==> config.mk <==
export PLATFORM = asap7
export DESIGN_NAME = mant_mul_seq_flat
export DESIGN_NICKNAME = d
export VERILOG_FILES = /design/src/rtl/mant_mul_seq_if.sv /design/src/rtl/mant_mul_seq.sv /design/src/flat_wrapper.sv
export SDC_FILE = /design/constraint.sdc
export NUM_CORES = 1
export LEC_CHECK = 0
export BUFFER_PORTS_ARGS = -buffer_cell BUFx3_ASAP7_75t_R
export CELL_PAD_IN_SITES_DETAIL_PLACEMENT = 1
export CELL_PAD_IN_SITES_GLOBAL_PLACEMENT = 1
export CORE_AREA = 2.5 2.5 14.7 14.9
export CORNER = BC
export CTS_CLUSTER_DIAMETER = 25
export CTS_CLUSTER_SIZE = 28
export DETAILED_ROUTE_END_ITERATION = 10
export DIE_AREA = 0 0 17.2 17.4
export GPL_TIMING_DRIVEN = 0
export PLACE_DENSITY = 0.83
export SLEW_MARGIN = 10
export SYNTH_ARGS = -nofsm -noshare
export SYNTH_HDL_FRONTEND = slang
export SYNTH_SLANG_ARGS = --single-unit
==> constraint.sdc <==
# times in ps, capacitances in fF
create_clock -name clk -period 470 [get_ports clk]
set_input_delay 141 -clock clk [delete_from_list [all_inputs] [get_ports clk]]
set_output_delay 141 -clock clk [all_outputs]
set_load 2 [all_outputs]
==> src/rtl/mant_mul_seq_if.sv <==
// Operand/result handshake bundle for the sequential mantissa multiplier.
// master = producer/consumer side, slave = multiplier side.
interface mant_mul_seq_if #(
  parameter int unsigned WIDTH = 8
);
  logic               in_valid;
  logic               in_ready;
  logic [WIDTH-1:0]   ma;
  logic [WIDTH-1:0]   mb;
  logic               out_valid;
  logic               out_ready;
  logic [2*WIDTH-1:0] product;
  logic [WIDTH-2:0]   mant_out;
  logic               exp_inc;
  logic               unnorm;

  modport master (
    output in_valid, ma, mb, out_ready,
    input  in_ready, out_valid, product, mant_out, exp_inc, unnorm
  );

  modport slave (
    input  in_valid, ma, mb, out_ready,
    output in_ready, out_valid, product, mant_out, exp_inc, unnorm
  );
endinterface

==> src/rtl/mant_mul_seq.sv <==
// Shift-add mantissa multiplier: WIDTH steps per operand pair, then the
// product is normalized (1-bit right shift if needed) and truncated.
module mant_mul_seq #(
  parameter int unsigned WIDTH = 8
) (
  input logic          clk,
  input logic          rst,
  mant_mul_seq_if.slave bus
);
  localparam int unsigned CW = $clog2(WIDTH + 1);

  typedef enum logic [1:0] {IDLE, MUL, DONE} state_t;

  state_t             state, state_next;
  logic [2*WIDTH-1:0] acc;
  logic [2*WIDTH-1:0] mcand;
  logic [2*WIDTH-1:0] sum;
  logic [WIDTH-1:0]   mplier;
  logic [CW-1:0]      cnt;
  logic               last_step;
  logic [2*WIDTH-1:0] prod_r;
  logic [WIDTH-2:0]   mant_r;
  logic               exp_r;
  logic               unnorm_r;

  assign last_step = (cnt == CW'(1));
  assign sum       = acc + (mplier[0] ? mcand : '0);

  always_ff @(posedge clk or posedge rst) begin
    if (rst) state <= IDLE;
    else     state <= state_next;
  end

  always_comb begin
    state_next = state;
    case (state)
      IDLE:    if (bus.in_valid)  state_next = MUL;
      MUL:     if (last_step)     state_next = DONE;
      DONE:    if (bus.out_ready) state_next = IDLE;
      default: state_next = IDLE;
    endcase
  end

  // Results are registered on the final MUL step straight from the adder,
  // so they are valid on DONE entry and untouched until the next one.
  always_ff @(posedge clk or posedge rst) begin
    if (rst) begin
      acc      <= '0;
      mcand    <= '0;
      mplier   <= '0;
      cnt      <= '0;
      prod_r   <= '0;
      mant_r   <= '0;
      exp_r    <= 1'b0;
      unnorm_r <= 1'b0;
    end else begin
      case (state)
        IDLE: begin
          if (bus.in_valid) begin
            mcand  <= {{WIDTH{1'b0}}, bus.ma};
            mplier <= bus.mb;
            acc    <= '0;
            cnt    <= CW'(WIDTH);
          end
        end
        MUL: begin
          acc    <= sum;
          mcand  <= mcand << 1;
          mplier <= mplier >> 1;
          cnt    <= cnt - CW'(1);
          if (last_step) begin
            prod_r   <= sum;
            mant_r   <= sum[2*WIDTH-1] ? sum[2*WIDTH-2:WIDTH] : sum[2*WIDTH-3:WIDTH-1];
            exp_r    <= sum[2*WIDTH-1];
            unnorm_r <= ~sum[2*WIDTH-1] & ~sum[2*WIDTH-2];
          end
        end
        default: ;
      endcase
    end
  end

  assign bus.in_ready  = (state == IDLE);
  assign bus.out_valid = (state == DONE);
  assign bus.product   = prod_r;
  assign bus.mant_out  = mant_r;
  assign bus.exp_inc   = exp_r;
  assign bus.unnorm    = unnorm_r;
endmodule

==> src/flat_wrapper.sv <==
// flat-port wrapper written by rule: the top's interface ports become plain ports
module mant_mul_seq_flat 
#(
  parameter int unsigned WIDTH = 8
)
  (clk, rst, bus_in_valid, bus_ma, bus_mb, bus_out_ready, bus_in_ready, bus_out_valid, bus_product, bus_mant_out, bus_exp_inc, bus_unnorm);
  mant_mul_seq_if #(.WIDTH(WIDTH)) bus_i ();
  input logic clk;
  input logic rst;
  input wire logic [$bits(bus_i.in_valid)-1:0] bus_in_valid;
  input wire logic [$bits(bus_i.ma)-1:0] bus_ma;
  input wire logic [$bits(bus_i.mb)-1:0] bus_mb;
  input wire logic [$bits(bus_i.out_ready)-1:0] bus_out_ready;
  output wire logic [$bits(bus_i.in_ready)-1:0] bus_in_ready;
  output wire logic [$bits(bus_i.out_valid)-1:0] bus_out_valid;
  output wire logic [$bits(bus_i.product)-1:0] bus_product;
  output wire logic [$bits(bus_i.mant_out)-1:0] bus_mant_out;
  output wire logic [$bits(bus_i.exp_inc)-1:0] bus_exp_inc;
  output wire logic [$bits(bus_i.unnorm)-1:0] bus_unnorm;
  assign bus_i.in_valid = bus_in_valid;
  assign bus_i.ma = bus_ma;
  assign bus_i.mb = bus_mb;
  assign bus_i.out_ready = bus_out_ready;
  assign bus_in_ready = bus_i.in_ready;
  assign bus_out_valid = bus_i.out_valid;
  assign bus_product = bus_i.product;
  assign bus_mant_out = bus_i.mant_out;
  assign bus_exp_inc = bus_i.exp_inc;
  assign bus_unnorm = bus_i.unnorm;
  mant_mul_seq #(.WIDTH(WIDTH)) u_core (.clk(clk), .rst(rst), .bus(bus_i));
endmodule
==> asap7_excerpts/config.mk <==
# Some lines of asap7/config.mk
# A value set with ?= is a default, which the design's own settings replace.
export DONT_USE_CELLS          = *x1p*_ASAP7* *xp*_ASAP7*
export DONT_USE_CELLS          += SDF* ICG*
export MIN_ROUTING_LAYER       ?= M2
export MIN_CLK_ROUTING_LAYER   ?= M4
export MAX_ROUTING_LAYER       ?= M7
==> asap7_excerpts/tech.lef <==
# Some lines of asap7/lef/asap7_tech_1x_201209.lef
LAYER M2
  TYPE ROUTING ;
  DIRECTION HORIZONTAL ;
  WIDTH 0.018 ;
  PITCH 0.045 0.036 ;
END M2
LAYER M3
  TYPE ROUTING ;
  DIRECTION VERTICAL ;
  PITCH 0.036 ;
  WIDTH 0.018 ;
END M3
LAYER M4
  TYPE ROUTING ;
  DIRECTION HORIZONTAL ;
  PITCH 0.048 ;
  WIDTH 0.024 ;
END M4
LAYER M5
  TYPE ROUTING ;
  DIRECTION VERTICAL ;
  PITCH 0.048 ;
  WIDTH 0.024 ;
END M5
LAYER M6
  TYPE ROUTING ;
  DIRECTION HORIZONTAL ;
  PITCH 0.064 ;
  WIDTH 0.032 ;
END M6
LAYER M7
  TYPE ROUTING ;
  DIRECTION VERTICAL ;
  PITCH 0.064 ;
  WIDTH 0.032 ;
  TYPE ROUTING ;
  DIRECTION VERTICAL ;
END M7
# Some lines of asap7/lef/asap7sc7p5t_28_R_1x_220121a.lef
SITE asap7sc7p5t
  CLASS CORE ;
  SIZE 0.054 BY 0.270 ;
END asap7sc7p5t
==> asap7_excerpts/setRC.tcl <==
# Some lines of asap7/setRC.tcl
# kohm/um and fF/um, for estimates until the routed wires are extracted.
set_layer_rc -layer M2 -resistance 4.62311E-02 -capacitance 1.84542E-01
set_layer_rc -layer M3 -resistance 3.63251E-02 -capacitance 1.53955E-01
set_layer_rc -layer M4 -resistance 2.03083E-02 -capacitance 1.89434E-01
set_layer_rc -layer M5 -resistance 1.93005E-02 -capacitance 1.71593E-01
set_layer_rc -layer M6 -resistance 1.18619E-02 -capacitance 1.76146E-01
set_layer_rc -layer M7 -resistance 1.25311E-02 -capacitance 1.47030E-01
set_wire_rc -signal -resistance 3.23151E-02 -capacitance 1.73323E-01
set_wire_rc -clock -resistance 5.13971E-02 -capacitance 1.44549E-01
==> asap7_excerpts/cells.lib <==
/* An excerpt, not the whole library; the values are those that the flow read. It holds, for a
   selection of cell families, the type with the most total area after synthesis (run 1). Some cells
   of the worst setup path after layout (run 1) are included. Some of that path's arcs have their
   delay table, in full. Of an arc's conditions, only those that set its delay on the path are kept.
   Units and nominal conditions, the same in each file, are given once. Everything else is left out.
   */
/* asap7/lib/NLDM/asap7sc7p5t_AO_RVT_FF_nldm_211120.lib.gz */
library (asap7sc7p5t_AO_RVT_FF_nldm_211120) {
  delay_model : table_lookup;
  capacitive_load_unit (1,ff);
  leakage_power_unit : "1pW";
  time_unit : "1ps";
  voltage_unit : "1V";
  nom_temperature : 0;
  nom_voltage : 0.77;
  operating_conditions (PVT_0P77V_0C) {
    process : 1;
    temperature : 0;
    voltage : 0.77;
  }
  cell (AO21x1_ASAP7_75t_R) {
    area : 0.08748;
    leakage_power () {
      value : 82.0151;
    }
    pin (Y) {
      direction : output;
      function : "(A1 * A2) + (B)";
    }
    pin (A1) {
      direction : input;
      capacitance : 0.620008;
    }
    pin (A2) {
      direction : input;
      capacitance : 0.634173;
    }
    pin (B) {
      direction : input;
      capacitance : 0.634463;
    }
  }
}
/* asap7/lib/NLDM/asap7sc7p5t_INVBUF_RVT_FF_nldm_220122.lib.gz */
library (asap7sc7p5t_INVBUF_RVT_FF_nldm_211120) {
  lu_table_template (delay_template_7x7_x1) {
    variable_1 : input_net_transition;
    variable_2 : total_output_net_capacitance;
  }
  cell (INVx1_ASAP7_75t_R) {
    area : 0.04374;
    leakage_power () {
      value : 32.6162;
    }
    pin (Y) {
      direction : output;
      function : "!A";
      timing () {
        related_pin : "A";
        timing_sense : negative_unate;
        timing_type : combinational;
        cell_fall (delay_template_7x7_x1) {
          index_1 ("5, 10, 20, 40, 80, 160, 320");
          index_2 ("0.72, 1.44, 2.88, 5.76, 11.52, 23.04, 46.08");
          values ( \
            "4.69356, 6.37879, 9.72935, 16.3992, 29.7051, 56.2699, 109.458", \
            "5.91043, 7.93671, 11.3697, 17.9746, 31.2557, 57.8164, 110.967", \
            "7.4414, 10.1602, 14.3589, 21.2492, 34.4354, 61.0358, 114.182", \
            "9.35102, 13.0167, 18.6943, 27.2499, 40.9069, 67.4718, 120.526", \
            "11.6061, 16.525, 24.021, 35.6269, 53.035, 80.1167, 133.667", \
            "14.0438, 20.6049, 30.6629, 45.8437, 69.4384, 104.651, 159.314", \
            "15.9662, 24.7547, 38.2493, 58.9832, 90.5531, 137.12, 207.424" \
          );
        }
      }
    }
    pin (A) {
      direction : input;
      capacitance : 0.683716;
    }
  }
}
/* asap7/lib/NLDM/asap7sc7p5t_OA_RVT_FF_nldm_211120.lib.gz */
library (asap7sc7p5t_OA_RVT_FF_nldm_211120) {
  lu_table_template (delay_template_7x7_x1) {
    variable_1 : input_net_transition;
    variable_2 : total_output_net_capacitance;
  }
  cell (OA222x2_ASAP7_75t_R) {
    area : 0.17496;
    pin (Y) {
      direction : output;
      function : "(A1 * B1 * C1) + (A1 * B1 * C2) + (A1 * B2 * C1) + (A1 * B2 * C2) + (A2 * B1 * C1) + (A2 * B1 * C2) + (A2 * B2 * C1) + (A2 * B2 * C2)";
      timing () {
        related_pin : "C2";
        timing_sense : positive_unate;
        timing_type : combinational;
        when : "(!A1 * A2 * !B1 * B2 * !C1)";
        cell_rise (delay_template_7x7_x1) {
          index_1 ("5, 10, 20, 40, 80, 160, 320");
          index_2 ("1.44, 2.88, 5.76, 11.52, 23.04, 46.08, 92.16");
          values ( \
            "26.2189, 29.3118, 34.3253, 42.9586, 58.7495, 89.3677, 150.219", \
            "27.0303, 30.117, 35.1369, 43.7705, 59.5708, 90.1899, 151.036", \
            "28.4742, 31.5548, 36.5748, 45.2276, 61.009, 91.6314, 152.484", \
            "30.8817, 33.9961, 39.0326, 47.6823, 63.4743, 94.0776, 154.92", \
            "34.7115, 37.8631, 43.0198, 51.7384, 67.6231, 98.3382, 159.186", \
            "40.2502, 43.5724, 48.8596, 57.6924, 73.6621, 104.404, 165.553", \
            "47.5671, 51.1502, 56.7552, 65.9046, 82.071, 112.902, 173.839" \
          );
        }
      }
    }
    pin (A1) {
      direction : input;
      capacitance : 0.652848;
    }
    pin (A2) {
      direction : input;
      capacitance : 0.609361;
    }
    pin (B1) {
      direction : input;
      capacitance : 0.608128;
    }
    pin (B2) {
      direction : input;
      capacitance : 0.56258;
    }
    pin (C1) {
      direction : input;
      capacitance : 0.611638;
    }
    pin (C2) {
      direction : input;
      capacitance : 0.578249;
    }
  }
}
/* asap7/lib/NLDM/asap7sc7p5t_SIMPLE_RVT_FF_nldm_211120.lib.gz */
library (asap7sc7p5t_SIMPLE_RVT_FF_nldm_250407) {
  lu_table_template (delay_template_7x7) {
    variable_1 : input_net_transition;
    variable_2 : total_output_net_capacitance;
  }
  cell (FAx1_ASAP7_75t_R) {
    area : 0.20412;
    pin (CON) {
      direction : output;
      function : "(!A * !B) + (!A * !CI) + (!B * !CI)";
      timing () {
        related_pin : "B";
        timing_sense : negative_unate;
        timing_type : combinational;
        when : "(!A * CI)";
        cell_rise (delay_template_7x7) {
          index_1 ("5, 10, 20, 40, 80, 160, 320");
          index_2 ("0.72, 1.44, 2.88, 5.76, 11.52, 23.04, 46.08");
          values ( \
            "14.9759, 18.8182, 26.2972, 41.0202, 70.279, 128.663, 245.347", \
            "16.3148, 20.2073, 27.7432, 42.5337, 71.8352, 130.242, 246.927", \
            "19.2649, 23.1567, 30.7468, 45.6211, 74.9843, 133.427, 250.156", \
            "24.4961, 29.095, 36.9912, 51.918, 81.3386, 139.82, 256.619", \
            "31.6941, 37.6216, 47.7828, 64.6741, 94.174, 152.795, 269.568", \
            "41.9526, 49.5705, 62.6041, 84.5851, 119.745, 178.89, 295.66", \
            "57.4258, 66.7997, 83.5005, 111.883, 157.553, 229.452, 348.176" \
          );
        }
      }
    }
    pin (SN) {
      direction : output;
      function : "(A * B * !CI) + (A * !B * CI) + (!A * B * CI) + (!A * !B * !CI)";
    }
    pin (A) {
      direction : input;
      capacitance : 2.04328;
    }
    pin (B) {
      direction : input;
      capacitance : 2.24198;
    }
    pin (CI) {
      direction : input;
      capacitance : 1.65129;
    }
  }
  cell (XNOR2x2_ASAP7_75t_R) {
    area : 0.16038;
    cell_leakage_power : 154.365;
    leakage_power () {
      value : 154.365;
    }
    pin (Y) {
      direction : output;
      function : "(A * B) + (!A * !B)";
    }
    pin (A) {
      direction : input;
      capacitance : 1.08224;
    }
    pin (B) {
      direction : input;
      capacitance : 1.01434;
    }
  }
}
/* asap7/lib/NLDM/asap7sc7p5t_SEQ_RVT_FF_nldm_220123.lib */
library (asap7sc7p5t_SEQ_RVT_FF_nldm_220123) {
  cell (DFFASRHQNx1_ASAP7_75t_R) {
    area : 0.37908;
    leakage_power () {
      value : 190.671;
    }
    pin (QN) {
      direction : output;
      function : "IQN";
    }
    pin (CLK) {
      direction : input;
      capacitance : 0.503152;
    }
    pin (D) {
      direction : input;
      capacitance : 0.623429;
    }
    pin (RESETN) {
      direction : input;
      capacitance : 0.802909;
    }
    pin (SETN) {
      direction : input;
      capacitance : 1.16446;
    }
    ff (IQN,IQNN) {
      clear : "!SETN";
      clocked_on : "CLK";
      next_state : "!D";
      preset : "!RESETN";
    }
  }
}
## Yosys cells after proc, flatten, opt, wreduce, memory -nomap -nowiden

Index checks and enable logic that the tools add are counted.

- Bits in registers: 71
- Bits in latches: 0
- Memory bits (writable): 0
- Memory bits (read-only): 0
- Word-level logic and storage cells: 39
- Memories kept: 0

- $add $sub $neg: 2
- Multiply operators: 0
- Divide/modulo/power cells: 0
- $lt $le $gt $ge: 0
- Equal/unequal tests: 6
- Shift-type cells: 0
- Muxes and demuxes: 14
- Bitwise gates (word level): 3
- Reduce and logical (&&, ||, !) cells: 5

Operator list:

| kind | number |
|---|---|
| one-hot mux 16 bit (2 select lines) | 2 |
| 2-to-1 mux 16 bit | 3 |
| adder 16 bit | 1 |
| one-hot mux 8 bit (2 select lines) | 1 |
| 2-to-1 mux 8 bit | 1 |
| one-hot mux 4 bit (2 select lines) | 1 |
| 2-to-1 mux 7 bit | 1 |
| 2-to-1 mux 2 bit | 3 |
| one-hot mux 2 bit (3 select lines) | 1 |
| == test 4 x 1 -> 1 bit (second input constant) | 1 |
| 2-to-1 mux 4 bit | 1 |
| inequality test 2 bit (second input constant) | 2 |
| AND reduction 2 bit | 2 |
| subtractor 4 x 1 -> 4 bit (second input constant) | 1 |
| AND reduction 3 bit | 1 |
| == test 2 x 1 -> 1 bit (second input constant) | 1 |
| == test 2 bit (second input constant) | 1 |
| zero test 2 bit | 1 |
| inequality test 2 x 1 -> 1 bit (second input constant) | 1 |
| inverter 1 bit | 2 |
| nonzero test 2 bit | 1 |
| bitwise AND 1 bit | 1 |

## Depth between registers and ports, before layout

Gate-level depths: netlist (run 1).

- Word-level depth: 4
- Mapped depth: 15

## Worst setup path after synthesis (run 1)

Ideal clock, no wire load.

- Path kind: reg-to-reg
- Start point: register u_core.mplier[0]
- End point: register u_core.mant_r[6], in the netlist u_core.bus.mant_out[6]
- Setup time: 14.7 ps
- Arrival time: 341.9 ps
- Setup slack: 113.4 ps
- Stages on the path, launching flop included: 16
- Period minus slack after synthesis: 356.6 ps
- Path through: DFFASRHQNx1 > BUFx12f > BUFx12f > BUFx12f > BUFx2 > OR2x2 > FAx1 > INVx1 > AO221x1 > OA221x2 > OAI22x1 > AOI211x1 > XNOR2x2 > OR2x2 > OA22x2 > OA21x2

- Word-level cells in the longest chain between the ends: 3

Ends and longest elaborated chain:

| what | RTL line | RTL |
|---|---|---|
| start: declaration | mant_mul_seq.sv:18 | `logic [WIDTH-1:0] mplier;` |
| start signal: assignment | mant_mul_seq.sv:61 | `mplier <= bus.mb;` |
| start signal: assignment | mant_mul_seq.sv:69 | `mplier <= mplier >> 1;` |
| 2-to-1 mux 16 bit | mant_mul_seq.sv:27 | `assign sum = acc + (mplier[0] ? mcand : '0);` |
| adder 16 bit | mant_mul_seq.sv:27 |  |
| 2-to-1 mux 7 bit | mant_mul_seq.sv:73 | `mant_r <= sum[2*WIDTH-1] ? sum[2*WIDTH-2:WIDTH] : sum[2*WIDTH-3:WIDTH-1];` |
| end signal: assignment | mant_mul_seq.sv:73 |  |
| end: declaration | mant_mul_seq.sv:22 | `logic [WIDTH-2:0] mant_r;` |

Every way passes these cells.
A chain may end at the register's enable or synchronous reset.

## Worst setup path in the final report (run 1)

- Start point: register u_core.mplier[0]
- End point: register u_core.mant_r[5], in the netlist u_core.bus.mant_out[5]

Same word-level chain as after synthesis.

## Use of the excerpt's cells after synthesis (run 1)

Cells by type:

| cell type | number | total area (sq um) |
|---|---|---|
| DFFASRHQNx1 | 70 | 26.536 |
| XNOR2x2 | 27 | 4.330 |
| AO21x1 | 43 | 3.762 |
| INVx1 | 65 | 2.843 |
| OA222x2 | 2 | 0.350 |
| FAx1 | 1 | 0.204 |
| types not in the excerpt (45) | 288 | 32.630 |
| total | 496 | 70.655 |

## Worst setup path after layout (run 1), arc by arc

With extracted wires. A load is pins plus wire; the timer also models wire resistance, so a delay can differ from the table's value at that load.

- Path kind: reg-to-reg
- Clock arrival at the launching flip-flop: 47.2 ps

Arc by arc:

| cell type | pins | transitions | wire delay to the input (ps) | slew at the input (ps) | fanout | load (fF) | cell delay (ps) | output arrival (ps) |
|---|---|---|---|---|---|---|---|---|
| DFFASRHQNx1 | CLK -> QN | rise -> fall | 0.0 | 17.8 | 3 | 4.38 | 55.3 | 102.4 |
| BUFx12f | A -> Y | fall -> fall | 0.4 | 35.9 | 10 | 17.66 | 21.9 | 124.8 |
| BUFx12f | A -> Y | fall -> fall | 5.1 | 21.5 | 10 | 14.64 | 19.0 | 148.8 |
| BUFx12f | A -> Y | fall -> fall | 2.5 | 14.2 | 10 | 11.37 | 15.8 | 167.1 |
| BUFx2 | A -> Y | fall -> fall | 1.4 | 11.1 | 10 | 11.51 | 27.1 | 195.6 |
| OR2x2 | B -> Y | fall -> fall | 0.7 | 34.1 | 1 | 2.31 | 25.4 | 221.8 |
| FAx1 | B -> CON | fall -> rise | 0.1 | 11.0 | 2 | 1.90 | 22.8 | 244.7 |
| INVx1 | A -> Y | rise -> fall | 0.2 | 38.8 | 3 | 2.40 | 16.5 | 261.4 |
| AO221x1 | B1 -> Y | fall -> fall | 0.2 | 21.1 | 1 | 1.07 | 24.4 | 286.0 |
| OA221x2 | A2 -> Y | fall -> fall | 0.1 | 11.1 | 2 | 2.48 | 30.2 | 316.3 |
| OAI22x1 | A1 -> Y | fall -> rise | 0.2 | 12.8 | 5 | 5.06 | 20.3 | 336.8 |
| OA211x2 | A2 -> Y | rise -> rise | 1.2 | 39.0 | 1 | 0.75 | 25.5 | 363.5 |
| INVx1 | A -> Y | rise -> fall | 0.0 | 8.5 | 1 | 0.68 | 5.4 | 368.9 |
| OA22x2 | B2 -> Y | fall -> fall | 0.1 | 5.9 | 1 | 1.93 | 19.8 | 388.8 |
| XNOR2x1 | B -> Y | fall -> rise | 0.3 | 10.4 | 4 | 4.10 | 17.1 | 406.2 |
| OA222x2 | C2 -> Y | rise -> rise | 1.4 | 30.7 | 1 | 0.66 | 28.1 | 435.7 |

- Arrival time: 435.8 ps
- Data required time: 505.0 ps
- Setup slack: 69.2 ps

==> qor.csv, run 1 <==
metric,value,unit
Adder-Cell Fraction of Synth Area,1.40,%
Inst Count DP,702,
fin nets,644,
die width,17.2,microns
reg2reg path depth,15,
total congestion overflow,0,
Peak VDD IR,0.00368,V
Port Buffers,45,
post-route setup TNS,0,ps
cell mode on critical path,BUFx12f,
"Reg clk slew, reported paths",19,ps
status,"complete, no violations",
worst hold path type,reg -> reg,
worst reg2reg endpoint,u_core.bus.mant_out[5]$_DFFE_PP0P_,
startpoint types,flop,
Fmax,2500,MHz
Most used DFF post-synth,DFFASRHQNx1,
clock root buffer,BUFx4,
drc violations,0,
layout cell share with drive strength beyond 1,38.0,%
max incr delay on CP,55,ps
Worst path slowest cell,DFFASRHQNx1,
Skew-Pair Late Insertion Delay,48,ps
Yosys reg bits,70,
largest family of logic cells by synthesized area,compound AO/OA/AOI/OAI gates,
Post-CTS Setup Inserts,0,
post-synthesis compound-gate area fraction,26.8,%
Leak,0.0438,uW
WL per Instance,2.18,microns
chip height,17.4,microns
Setup Skew,2.93,ps
Hold EP,u_core.mplier[2]$_DFFE_PP0P_,
share of the synthesized area in the top cell type,37.6,%
TritonCTS Sinks,70,
clk buf depth,2,
final wirelength,1560,microns
largest net degree at the start of global routing,34,
Final GP Congestion,0.561,
XOR/XNOR Fraction of Synth Area,8.91,%
core area,148,sq um
Slew headroom,81.7,%
post-cts sizing count,0,
synth unique cells,51,
DRT antenna net count,0,
crit path DAT,436,ps
hold path start,u_core.mplier[2]$_DFFE_PP0P_,
synth warn,1,
final HPWL from detailed placement,1230,microns
start point of the critical path,u_core.mplier[0]$_DFFE_PP0P_,
clock period minus worst slack,401,ps
Gate Count Post-Synth,496,
Hold Buf Count CTS,0,
Die Area,299,sq um
"Core Util, Final",55.8,%
setup violators final,0,
Pwr Total,1750,uW
Post-synth ARST share,100,%
M4 WL,135,microns
WL M3,784,microns
DRT iter0 DRCs,136,
Placed Area,80.9,sq um
Initial Util,47.9,%
reg2reg start,u_core.mplier[0]$_DFFE_PP0P_,
endpoint class of the critical path,flop,
CP cell instances,BUFx12f -> BUFx12f -> BUFx12f -> BUFx2 -> OR2x2 -> FAx1 -> INVx1 -> AO221x1 -> OA221x2 -> OAI22x1 -> OA211x2 -> INVx1 -> OA22x2 -> XNOR2x1 -> OA222x2,
path type of the worst setup path,reg -> reg,
FF-to-FF setup slack,69,ps
RSZ-0062 raised after global routing,no,
total track usage,6.37,%
Row Count,45,
"Hold Violations, Final",0,
"Area growth, synth to finish",16.6,%
Slew @ Worst Pin,58.7,ps
post-route cell area,82.4,sq um
critical path peak fanout,10,
final period utilization,85.3,%
first-pass GRT wire length,2490,microns
largest area contributor in the netlist,DFFASRHQNx1,
wire length on M2,607,microns
vias in the first global route,4768,
power per cell area,21200,nW/um^2
Hold Crit Depth,1,
Max Slew Vio Count,0,
"Avg Cell Area, Syn",0.142,sq um
H-tree depth,3,
Pre-antenna DRT Iters,4,
Via density,6.99,
"commonest cells after routing, fill and taps aside","DFFASRHQNx1 (70), TIEHIx1 (70), INVx1 (64)",
Num CTS Buffers,9,
"non-filler cells, final",717,
via count,5015,
IO Pins,47,
TritonCTS clock tree,done,
# Max-Cap Violations,0,
Simple-Gate Fraction of Synth Area,15.7,%
diode count,0,
Synth area leaders,"DFFASRHQNx1 (38%), XNOR2x2 (6.1%), AO21x1 (5.3%)",
sequential area share after synthesis,37.6,%
CP required,505,ps
Post-Syn Area,70.7,sq um
[how the worst max path moves through the flow]
stage                                          to  slack [ps]
2_1_floorplan  u_core.bus.mant_out[6]$_DFFE_PP0P_         113
3_3_place_gp   u_core.bus.mant_out[5]$_DFFE_PP0P_          79
3_5_place_dp   u_core.bus.mant_out[5]$_DFFE_PP0P_          77
4_1_cts        u_core.bus.mant_out[5]$_DFFE_PP0P_          73
5_1_grt        u_core.bus.mant_out[5]$_DFFE_PP0P_          61
6_report       u_core.bus.mant_out[5]$_DFFE_PP0P_          69
[kinds of logic after synthesis]
group,after synthesis
AOI/OAI and AO/OA,156
and+or+nand+nor,118
buffers and inverters,105
DFF,70
xor gates and xnor gates,39
adders and majority gates,7
other,1
[worst max-delay path, delay by kind of cell, from the launching register on]
family / cells / cell delay [ps]
AND/OR/NAND/NOR: 1 / 25
AO/OA/AOI/OAI: 6 / 148
flip-flops: 1 / 55
buffers and inverters: 6 / 106
adder cells (fa/ha/maj): 1 / 23
XOR/XNOR: 1 / 17
[power breakdown]
| part | total, uW | switching (uW) | internal (uW) |
|---|---|---|---|
| combinational | 1140 | 562 | 581 |
| clock | 151 | 89.4 | 62.0 |
| sequential | 451 | 85.4 | 366 |
| total | 1750 | 737 | 1010 |
[cell usage after synthesis (4+ instances only)]
library cell / number
AND3x1: 25
BUFx6f: 4
XNOR2x2: 27
DFFASRHQNx1: 70
AO32x1: 17
INVx1: 65
OA211x2: 7
NOR2x1: 24
OA21x2: 27
AND2x2: 20
AOI22x1: 9
MAJx2: 6
XOR2x2: 9
OAI22x1: 15
BUFx2: 27
AOI21x1: 7
OR2x2: 14
AO31x2: 5
NAND2x1: 14
OA31x2: 4
OR3x1: 6
OAI21x1: 7
AO21x1: 43
[area by class of cell]
class | count | area [sq um]
Fill cell | 1063 | 65.2
Multi-Input combinational cell | 320 | 37.3
Sequential cell | 70 | 26.5
Timing Repair Buffer | 47 | 4.58
Buffer | 39 | 3.82
Tie cell | 70 | 3.06
Inverter | 66 | 2.93
Tap cell | 90 | 2.62
Clock buffer | 10 | 1.09
Clock inverter | 5 | 0.423
[sequential cells by signal, indices dropped and copies added (netlist names)]
register,cells
u_core.acc,16
u_core.bus.mant_out,7
u_core.bus.product,16
u_core.bus.unnorm,1
u_core.cnt,4
u_core.mcand,16
u_core.mplier,8
u_core.state,2
[metal layers]
metal  up-vias  GRT usage, %  part of all wire (%)
M7           -             0                     0
M6           0             0                     0
M5           0          1.74                   2.2
M4          30          1.73                   8.6
M3         248          13.1                    50
M2        2870          14.2                    39
M1        1867             -                     -
[metrics by stage]
| stage | hold slack, ps | setup slack (ps) |
|---|---|---|
| floorplan | 37.0 | 113 |
| global placement | 38.1 | 79.2 |
| detailed placement | 38.5 | 76.5 |
| CTS | 38.7 | 72.8 |
| global route | 39.3 | 61.3 |
| finish | 38.7 | 69.2 |
Note: power is estimated with default switching activity, not from simulation.
==> run 2: changes to the inputs <==
- SETUP_SLACK_MARGIN: default -> 15.0
- clock period: 470 -> 420 ps (I/O delays scaled with it)
==> qor.csv, run 2 (synthesized netlist as in run 1, its figures left out) <==
metric,value,unit
status,"complete, no violations",
total congestion overflow,0,
"Core Util, Final",55.9,%
cell mode on critical path,BUFx12f,
total track usage,6.37,%
first-pass GRT wire length,2490,microns
IO Pins,47,
Inst Count DP,702,
startpoint types,flop,
RSZ-0062 raised after global routing,no,
Worst path slowest cell,DFFASRHQNx1,
"Hold Violations, Final",0,
core area,148,sq um
PnR worst setup slack,26.3,ps
Port Buffers,45,
"commonest cells after routing, fill and taps aside","DFFASRHQNx1 (70), TIEHIx1 (70), INVx1 (64)",
post-route cell area,82.5,sq um
fill count,1064,
Max Slew Vio Count,0,
Row Count,45,
clock period minus worst slack,394,ps
Slew headroom,81.7,%
path type of the worst setup path,reg -> reg,
post-route setup TNS,0,ps
DRT antenna net count,0,
Initial Util,47.9,%
vias in the first global route,4768,
clock root buffer,BUFx4,
max incr delay on CP,54,ps
CP cell instances,BUFx12f -> BUFx12f -> BUFx12f -> BUFx3 -> OR2x2 -> FAx1 -> INVx1 -> AO221x1 -> OA221x2 -> OAI22x1 -> OA211x2 -> INVx1 -> OA22x2 -> XNOR2x1 -> OA222x2,
Fmax,2540,MHz
endpoint class of the critical path,flop,
DRT iter0 DRCs,107,
Placed Area,80.9,sq um
TritonCTS clock tree,done,
final HPWL from detailed placement,1230,microns
Num CTS Buffers,9,
register area,26.5,sq um
worst hold path type,reg -> reg,
Skew-Pair Late Insertion Delay,48,ps
layout cell share with drive strength beyond 1,38.1,%
WL per Instance,2.17,microns
Hold Buf Count CTS,0,
via count,5008,
Via density,6.97,
chip height,17.4,microns
Peak VDD IR,0.00412,V
diode count,0,
Die Area,299,sq um
"Area growth, synth to finish",16.8,%
clk buf depth,2,
CP required,455,ps
"non-filler cells, final",718,
Final GP Congestion,0.561,
crit path DAT,429,ps
fin nets,645,
Setup Skew,3.42,ps
pre-CTS WS,26.5,ps
final period utilization,93.7,%
die width,17.2,microns
area of the multi-input gates,37.3,sq um
H-tree depth,3,
largest net degree at the start of global routing,34,
# Max-Cap Violations,0,
final wirelength,1560,microns
Slew @ Worst Pin,58.5,ps
setup violators final,0,
TritonCTS Sinks,70,
drc violations,0,
Leak,0.0439,uW
power per cell area,23700,nW/um^2
Pre-antenna DRT Iters,4,
critical path peak fanout,10,
"Reg clk slew, reported paths",19,ps
==> run 2: cell count changes in the layout (fill, tap and decap cells not counted) <==
cell	change
BUFx2	-1
BUFx3	+2
==> run 2: area by class of cell <==
class                           instances  share of cell area (%)
Multi-Input combinational cell        320                    45.3
Sequential cell                        70                    32.2
Timing Repair Buffer                   48                    5.65
Buffer                                 39                    4.65
Tie cell                               70                    3.71
Inverter                               66                    3.55
Tap cell                               90                    3.18
Clock buffer                           10                    1.33
Clock inverter                          5                   0.512
==> run 2: timing repair <==
item	in CTS	in global routing
resized for setup	0	1
setup buffers	0	1
endpoints found under the setup margin	0	2
==> run 2: path summary, 6_finish.rpt <==
path	slack (ps)	depth (start not counted)	startpoint	endpoint
setup / recovery	26	15	u_core.mplier[0]$_DFFE_PP0P_	u_core.bus.mant_out[5]$_DFFE_PP0P_
hold / removal	39	1	u_core.mplier[2]$_DFFE_PP0P_	u_core.mplier[2]$_DFFE_PP0P_
setup reg to reg	26	15	u_core.mplier[0]$_DFFE_PP0P_	u_core.bus.mant_out[5]$_DFFE_PP0P_
hold reg to reg	39	1	u_core.mplier[2]$_DFFE_PP0P_	u_core.mplier[2]$_DFFE_PP0P_
max in group asynchronous	283	3	rst	u_core.mcand[8]$_DFFE_PP0P_
min in group asynchronous	84	2	rst	u_core.bus.product[11]$_DFFE_PP0P_
==> run 2: worst max-delay path: cells and delay by family (launching register included) <==
kind	cells	cell delay, ps
adders and majority gates	1	23
AOI/OAI and AO/OA	6	148
xor gates and xnor gates	1	17
and+or+nand+nor	1	23
buffers and inverters	6	101
DFF	1	54
==> run 2: metrics by stage <==
step,power (uW),hold WS [ps]
3_3_place_gp,1770,38.1
2_1_floorplan,1590,37.0
3_5_place_dp,1790,38.5
6_report,1950,38.6
5_1_grt,2030,39.3
4_1_cts,1960,38.7
==> run 2: where the power goes <==
part | switching, uW | total (uW) | internal [uW]
registers | 95.6 | 505 | 409
logic | 629 | 1280 | 653
clock network | 98.9 | 168 | 69.3
total | 823 | 1950 | 1130
==> run 2: layer usage <==
layer | wire [microns] | up-vias | share of wire, % | global-route usage, %
M7 | 0 | - | 0 | 0
M6 | 0 | 0 | 0 | 0
M5 | 38 | 0 | 2.4 | 1.74
M4 | 127 | 31 | 8.2 | 1.73
M3 | 782 | 238 | 50 | 13.1
M2 | 611 | 2870 | 39 | 14.2
M1 | - | 1869 | - | -
